## config.mk

```make
export PLATFORM = asap7
export DESIGN_NAME = fetch_unit_flat
export DESIGN_NICKNAME = d
export VERILOG_FILES = /design/src/rtl/fetch_unit_if.sv /design/src/rtl/fetch_unit.sv /design/src/flat_wrapper.sv
export SDC_FILE = /design/constraint.sdc
export NUM_CORES = 1
export LEC_CHECK = 0
export BUFFER_PORTS_ARGS = -buffer_cell BUFx3_ASAP7_75t_R
export CAP_MARGIN = 20
export CORE_ASPECT_RATIO = 1.1
export CORE_MARGIN = 2.5
export CORE_UTILIZATION = 60
export CORNER = TC
export CTS_CLUSTER_SIZE = 16
export DETAILED_ROUTE_END_ITERATION = 12
export PLACE_DENSITY = 0.95
export REMOVE_ABC_BUFFERS = 1
export SYNTH_ARGS = -nofsm -noshare
export SYNTH_HDL_FRONTEND = slang
export SYNTH_SLANG_ARGS = --single-unit
```

## constraint.sdc

```tcl
# times in ps, capacitances in fF
create_clock -name CLK -period 505 [get_ports CLK]
set_input_delay 50.5 -clock CLK [delete_from_list [all_inputs] [get_ports CLK]]
set_output_delay 50.5 -clock CLK [all_outputs]
set_load 2 [all_outputs]
```

## src/rtl/fetch_unit_if.sv

```systemverilog
// fetch_unit_if -- instruction-memory and decode handshakes of the fetch unit.
//   Parameter size : address/PC width in bits.
//   IMEM group : IMEM_REQ/IMEM_ADDR (fetch -> memory), IMEM_GNT/IMEM_RVALID/IMEM_RDATA (memory -> fetch)
//   ID group   : ID_VALID/ID_INSTR/ID_PC (fetch -> decode), ID_READY (decode -> fetch)
//   master modport = fetch unit side, slave modport = memory/decode side.
interface fetch_unit_if #(
    parameter int size = 32
);
    logic            IMEM_REQ;
    logic [size-1:0] IMEM_ADDR;
    logic            IMEM_GNT;
    logic            IMEM_RVALID;
    logic [31:0]     IMEM_RDATA;
    logic            ID_VALID;
    logic            ID_READY;
    logic [31:0]     ID_INSTR;
    logic [size-1:0] ID_PC;

    modport master (
        output IMEM_REQ, IMEM_ADDR, ID_VALID, ID_INSTR, ID_PC,
        input  IMEM_GNT, IMEM_RVALID, IMEM_RDATA, ID_READY
    );
    modport slave (
        input  IMEM_REQ, IMEM_ADDR, ID_VALID, ID_INSTR, ID_PC,
        output IMEM_GNT, IMEM_RVALID, IMEM_RDATA, ID_READY
    );
endinterface

```

## src/rtl/fetch_unit.sv

```systemverilog
// fetch_unit -- instruction fetch with in-order memory responses, a small
// instruction buffer and redirect/flush handling.
//   CLK, RESET       : clock, synchronous active-high reset
//   PC               : current PC register value
//   PC_next, PCWrite : PC register load value / active-low load enable
//   REDIRECT(_PC)    : taken branch/jump and its restart address
//   bus (master)     : IMEM request/response and decode handshakes
// DEPTH bounds buffered + in-flight instructions together, so a response can
// always be written without checking buffer space.
module fetch_unit #(
    parameter int size  = 32,
    parameter int DEPTH = 2
) (
    input  logic            CLK,
    input  logic            RESET,
    input  logic [size-1:0] PC,
    output logic [size-1:0] PC_next,
    output logic            PCWrite,
    input  logic            REDIRECT,
    input  logic [size-1:0] REDIRECT_PC,
    fetch_unit_if.master    bus
);
    localparam int CW = $clog2(DEPTH + 1);
    localparam int PW = (DEPTH > 1) ? $clog2(DEPTH) : 1;

    typedef enum logic [1:0] {BOOT, RUN, FLUSH} state_t;

    state_t          state, state_nx;
    logic [CW-1:0]   outstanding, discard, occ, discard_redir;
    logic [size-1:0] iq [DEPTH];          // PCs of granted, unanswered fetches
    logic [PW-1:0]   iq_wr, iq_rd;
    logic [31:0]     buf_instr [DEPTH];
    logic [size-1:0] buf_pc [DEPTH];
    logic [PW-1:0]   buf_wr, buf_rd;
    logic            req, grant, resp_hit, drop_hit, push, pop, id_valid;

    function automatic logic [PW-1:0] inc(input logic [PW-1:0] p);
        return (p == PW'(DEPTH - 1)) ? '0 : p + 1'b1;
    endfunction

    // Handshake qualifiers. A response with nothing outstanding (e.g. one
    // belonging to a pre-reset grant) is never counted.
    always_comb begin
        req      = (state == RUN) && !RESET && !REDIRECT &&
                   (({1'b0, outstanding} + {1'b0, occ}) < (CW + 1)'(DEPTH));
        grant    = req && bus.IMEM_GNT;
        resp_hit = bus.IMEM_RVALID && (outstanding != '0);
        drop_hit = bus.IMEM_RVALID && (discard != '0);
        push     = (state == RUN) && resp_hit && !REDIRECT && !RESET;
        id_valid = !RESET && !REDIRECT && (occ != '0);
        pop      = id_valid && bus.ID_READY;
        // Fetches still owed by memory once a redirect hits; a response in
        // the redirect cycle itself is already accounted for.
        discard_redir = (state == FLUSH) ? discard - CW'(drop_hit)
                                         : outstanding - CW'(resp_hit);
    end

    // State register
    always_ff @(posedge CLK) begin
        if (RESET) state <= BOOT;
        else       state <= state_nx;
    end

    // Next state
    always_comb begin
        state_nx = state;
        if (REDIRECT) begin
            state_nx = (discard_redir != '0) ? FLUSH : RUN;
        end else begin
            case (state)
                BOOT:    state_nx = RUN;
                FLUSH:   if ((discard == '0) || (drop_hit && discard == CW'(1))) state_nx = RUN;
                default: state_nx = state;
            endcase
        end
    end

    // Outputs
    always_comb begin
        PCWrite       = 1'b1;
        PC_next       = PC;
        bus.IMEM_REQ  = req;
        bus.IMEM_ADDR = PC;
        bus.ID_VALID  = id_valid;
        bus.ID_INSTR  = buf_instr[buf_rd];
        bus.ID_PC     = buf_pc[buf_rd];
        if (!RESET) begin
            if (REDIRECT) begin
                PCWrite = 1'b0;
                PC_next = REDIRECT_PC & ~size'(3);   // word-align restart address
            end else if (grant) begin
                PCWrite = 1'b0;
                PC_next = PC + size'(4);
            end
        end
    end

    // Counters and queue pointers
    always_ff @(posedge CLK) begin
        if (RESET) begin
            outstanding <= '0;
            discard     <= '0;
            occ         <= '0;
            iq_wr       <= '0;
            iq_rd       <= '0;
            buf_wr      <= '0;
            buf_rd      <= '0;
        end else if (REDIRECT) begin
            outstanding <= '0;
            discard     <= discard_redir;
            occ         <= '0;
            iq_wr       <= '0;
            iq_rd       <= '0;
            buf_wr      <= '0;
            buf_rd      <= '0;
        end else begin
            outstanding <= outstanding + CW'(grant) - CW'(push);
            occ         <= occ + CW'(push) - CW'(pop);
            if (grant) iq_wr <= inc(iq_wr);
            if (push) begin
                iq_rd  <= inc(iq_rd);
                buf_wr <= inc(buf_wr);
            end
            if (pop) buf_rd <= inc(buf_rd);
            if (state == FLUSH && drop_hit) discard <= discard - CW'(1);
        end
    end

    // Storage; grant/push are already suppressed under reset and redirect
    always_ff @(posedge CLK) begin
        if (grant) iq[iq_wr] <= PC;
        if (push) begin
            buf_instr[buf_wr] <= bus.IMEM_RDATA;
            buf_pc[buf_wr]    <= iq[iq_rd];
        end
    end
endmodule
```

## src/flat_wrapper.sv

```systemverilog
// flat-port wrapper written by rule: the top's interface ports become plain ports
module fetch_unit_flat 
#(
    parameter int size  = 32,
    parameter int DEPTH = 2
)
  (CLK, RESET, PC, PC_next, PCWrite, REDIRECT, REDIRECT_PC, bus_IMEM_REQ, bus_IMEM_ADDR, bus_ID_VALID, bus_ID_INSTR, bus_ID_PC, bus_IMEM_GNT, bus_IMEM_RVALID, bus_IMEM_RDATA, bus_ID_READY);
  fetch_unit_if #(.size(size)) bus_i ();
  input  logic CLK;
  input  logic RESET;
  input  logic [size-1:0] PC;
  output logic [size-1:0] PC_next;
  output logic PCWrite;
  input  logic REDIRECT;
  input  logic [size-1:0] REDIRECT_PC;
  output wire logic [$bits(bus_i.IMEM_REQ)-1:0] bus_IMEM_REQ;
  output wire logic [$bits(bus_i.IMEM_ADDR)-1:0] bus_IMEM_ADDR;
  output wire logic [$bits(bus_i.ID_VALID)-1:0] bus_ID_VALID;
  output wire logic [$bits(bus_i.ID_INSTR)-1:0] bus_ID_INSTR;
  output wire logic [$bits(bus_i.ID_PC)-1:0] bus_ID_PC;
  input wire logic [$bits(bus_i.IMEM_GNT)-1:0] bus_IMEM_GNT;
  input wire logic [$bits(bus_i.IMEM_RVALID)-1:0] bus_IMEM_RVALID;
  input wire logic [$bits(bus_i.IMEM_RDATA)-1:0] bus_IMEM_RDATA;
  input wire logic [$bits(bus_i.ID_READY)-1:0] bus_ID_READY;
  assign bus_IMEM_REQ = bus_i.IMEM_REQ;
  assign bus_IMEM_ADDR = bus_i.IMEM_ADDR;
  assign bus_ID_VALID = bus_i.ID_VALID;
  assign bus_ID_INSTR = bus_i.ID_INSTR;
  assign bus_ID_PC = bus_i.ID_PC;
  assign bus_i.IMEM_GNT = bus_IMEM_GNT;
  assign bus_i.IMEM_RVALID = bus_IMEM_RVALID;
  assign bus_i.IMEM_RDATA = bus_IMEM_RDATA;
  assign bus_i.ID_READY = bus_ID_READY;
  fetch_unit #(.size(size), .DEPTH(DEPTH)) u_core (.CLK(CLK), .RESET(RESET), .PC(PC), .PC_next(PC_next), .PCWrite(PCWrite), .REDIRECT(REDIRECT), .REDIRECT_PC(REDIRECT_PC), .bus(bus_i));
endmodule
```

==> run metrics <==
total die area=436.2 um2; Seq/Total Area, Yosys=39.69%; Tcrit/Tclk final=97.63%; CP endpoint kind=output port; initial core utilization=62.01%; Clock power frac=31.9%; XOR/XNOR Fraction of Synth Area=1.830%; antenna-violating nets left=0; clk sink count=206; Switching Share=25.02%; pwr dens=7186 mW/mm2; drt initial violations=312; Async SR Flop Fraction=0%; worst endpoint required time=455 ps; Setup crit start kind=flip-flop; Setup Slack @ Placement=77.86 ps; Clk Latency, worst-skew pair=95 ps; setup slack after layout=11.95 ps; highest clock rate=2.028 GHz; post-synth top area share=39.69%; Psw=0.3311 mW; WL final=3742 um; post-synthesis simple-gate area fraction=24.49%; Gate Count Post-Synth=1,249; Combinational Power Share=23.0%; Via Count=11,750; unrepaired setup endpoints after global routing=no; Worst Max-Slew Pin Slew=179.9 ps; Die Height=21.66 um; adder-cell share of the synthesized area=0%; IR drop worst, VDD=3.847 mV; worst-path fanout max=10; # IOs=233; Max Clock Skew=7.287 ps; compound-gate portion of the synthesized area=24.45%; Syn-to-layout area delta=21.65%; total gr overflow=0; internal power consumption=0.9918 mW; Cell Area, Synth=151.4 um2; post-synth top area cell=DFFHQNx1; vias per cell=7.034; main combinational cell family by area after synthesis=simple AND/OR/NAND/NOR gates; CTS max path bufs=3; wire length per cell=2.239 um; Die Width=20.14 um; Final Setup Violations=0; post-detail-place hpwl=2531 um; GRT Overall Usage=9.845%; vias in the first global route=10,870; Final Hold Fails=0; design area=184.1 um2; Util after Layout=75.44%; Netlist cell types=34; P_leak=176.7 nW; CTS tree=done; DRC=0; global-route wire length before repair=5658 um; TNS Setup=0 ps; Tmin final=493.1 ps; num rows=60; layout cell share with drive strength beyond 1=42.94%; Synth Flop Type=DFFHQNx1; Fill cells=1,066; Placer Congestion=0.5564; largest net degree at the start of global routing=58; # port buffers=230; #FFs+latches synth=206; Final Slew Violations=0; Placed Area=167.9 um2; CTS H-tree depth=1; largest cells by area after synthesis=DFFHQNx1, AO21x1, NOR2x1, OA21x2, NAND2x1; Clock transition at path regs=18 ps; core area=244.1 um2; fin nets=1,635; Overall Power=1.323 mW; Root Driver=BUFx4; status=finished, final reports clean; sequential group share of total power=45.2%; total of max-cap violations=0; CP Class=reg -> out; Worst slew margin=43.79%; DRT Pass-1 Iters=4; synth warn=1; Crit path arrival time=443 ps; antenna cells=0; Mapped Avg Cell Area=0.1212 um2; type of the worst min-delay path=in -> reg; CTS Buf Count=25
==> power groups by stage <==
stage | combinational [mW] | clock [mW] | sequential, mW
finish | 0.304 | 0.422 | 0.598
global placement | 0.283 | 0 | 0.611
global route | 0.318 | 0.438 | 0.600
detailed placement | 0.286 | 0 | 0.612
CTS | 0.303 | 0.422 | 0.598
floorplan | 0.190 | 0 | 0.610
==> per-layer routing <==
metal / vias to the layer above / GRT usage (%) / wire length [um]
M6: 0 / 0 / 0
M4: 194 / 3.600 / 464
M2: 6153 / 20.42 / 1251
M7: - / 0 / 0
M1: 4627 / - / -
M3: 779 / 20.93 / 1822
M5: 0 / 2.743 / 205
==> through the flow <==
stage               cells  hold WS [ps]
floorplan            1129         45.21
global placement     1499         65.14
detailed placement   1499         65.23
CTS                  1659       0.02986
global route         1671        0.2035
finish               1671         4.808
==> area by class of cell <==
| type | count | area [um2] | area share, % |
|---|---|---|---|
| clock buffer | 43 | 6.648 | 3.611 |
| clock inverter | 2 | 0.1750 | 0.09503 |
| inverter | 118 | 5.190 | 2.819 |
| multi-input combinational | 805 | 76.85 | 41.74 |
| sequential | 206 | 60.14 | 32.67 |
| tap | 120 | 3.499 | 1.901 |
| timing repair buffer | 377 | 31.61 | 17.17 |
==> logic make-up (layout without fill, tap and decap cells) <==
logic type,after synthesis,after routing
and+or+nand+nor,411,411
AOI/OAI and AO/OA,377,377
buffers and inverters,238,540
DFF,206,206
xor gates and xnor gates,17,17
==> timing repair <==
action,CTS,global route
setup endpoints to repair,4,2
gates resized for setup,2,1
hold buffers,115,7
setup buffers,0,5
hold endpoints to repair,131,10
pin swaps,0,2
==> sequential cells by signal (all words and copies together), names as in the netlist, 2 cells and up, named ones only <==
register / flops
u_core.buf_instr: 64
u_core.buf_pc: 64
u_core.state: 2
u_core.outstanding: 2
u_core.discard: 2
u_core.iq: 64
u_core.occ: 2
==> path summary, 6_finish.rpt <==
check	slack (ps)	to	cells after the start	startpoint
setup / recovery	12	PC_next[25]	9	u_core.occ[1]$_SDFF_PP0_
hold / removal	5	u_core.iq[0][6]$_DFFE_PP_	3	PC[6]
setup reg to reg	78	u_core.buf_instr[0][29]$_DFFE_PP_	7	u_core.state[1]$_SDFFE_PP0P_
hold reg to reg	66	u_core.buf_instr[1][31]$_DFFE_PP_	2	u_core.buf_instr[1][31]$_DFFE_PP_
==> synthesized netlist by cell type (3+ instances only) <==
cell / number
AO21x1: 211
DFFHQNx1: 206
NOR2x1: 138
INVx1: 117
OA21x2: 114
NAND2x1: 107
BUFx2: 101
AND2x2: 85
AND3x1: 23
AND4x1: 19
OR3x1: 16
AOI21x1: 12
BUFx3: 12
OA22x2: 12
OA211x2: 9
XOR2x2: 8
AND5x1: 7
AO22x1: 7
BUFx4f: 6
OR4x1: 6
XNOR2x2: 6
AOI211x1: 4
NAND3x1: 4
OAI21x1: 3
XOR2x1: 3
==> layout by cell type, fill, tap and decap left out, types with 2 or more instances in the layout <==
| master | instances |
|---|---|
| AND2x2 | 85 |
| AND3x1 | 23 |
| AND4x1 | 18 |
| AND5x1 | 7 |
| AO21x1 | 211 |
| AO221x1 | 2 |
| AO22x1 | 7 |
| AOI211x1 | 4 |
| AOI21x1 | 12 |
| BUFx10 | 8 |
| BUFx2 | 129 |
| BUFx3 | 248 |
| BUFx4 | 3 |
| BUFx4f | 3 |
| BUFx6f | 7 |
| BUFx8 | 22 |
| DFFHQNx1 | 202 |
| DFFHQNx2 | 3 |
| INVx1 | 117 |
| INVx3 | 2 |
| NAND2x1 | 107 |
| NAND3x1 | 4 |
| NOR2x1 | 138 |
| OA211x2 | 9 |
| OA21x2 | 114 |
| OA22x2 | 12 |
| OAI21x1 | 3 |
| OAI22x1 | 2 |
| OR2x2 | 2 |
| OR3x1 | 16 |
| OR4x1 | 6 |
| OR5x1 | 2 |
| XNOR2x2 | 6 |
| XOR2x1 | 3 |
| XOR2x2 | 8 |
==> worst max-delay path, stage by stage (launching register included) <==
cell	delay, ps
DFFHQNx1	77
NAND2x1	14
OR5x1	59
INVx3	18
AND4x2	55
BUFx3	28
AND4x1	30
OA22x2	24
OA21x2	21
BUFx3	19
No activity file was read; power rests on OpenSTA's default activity.
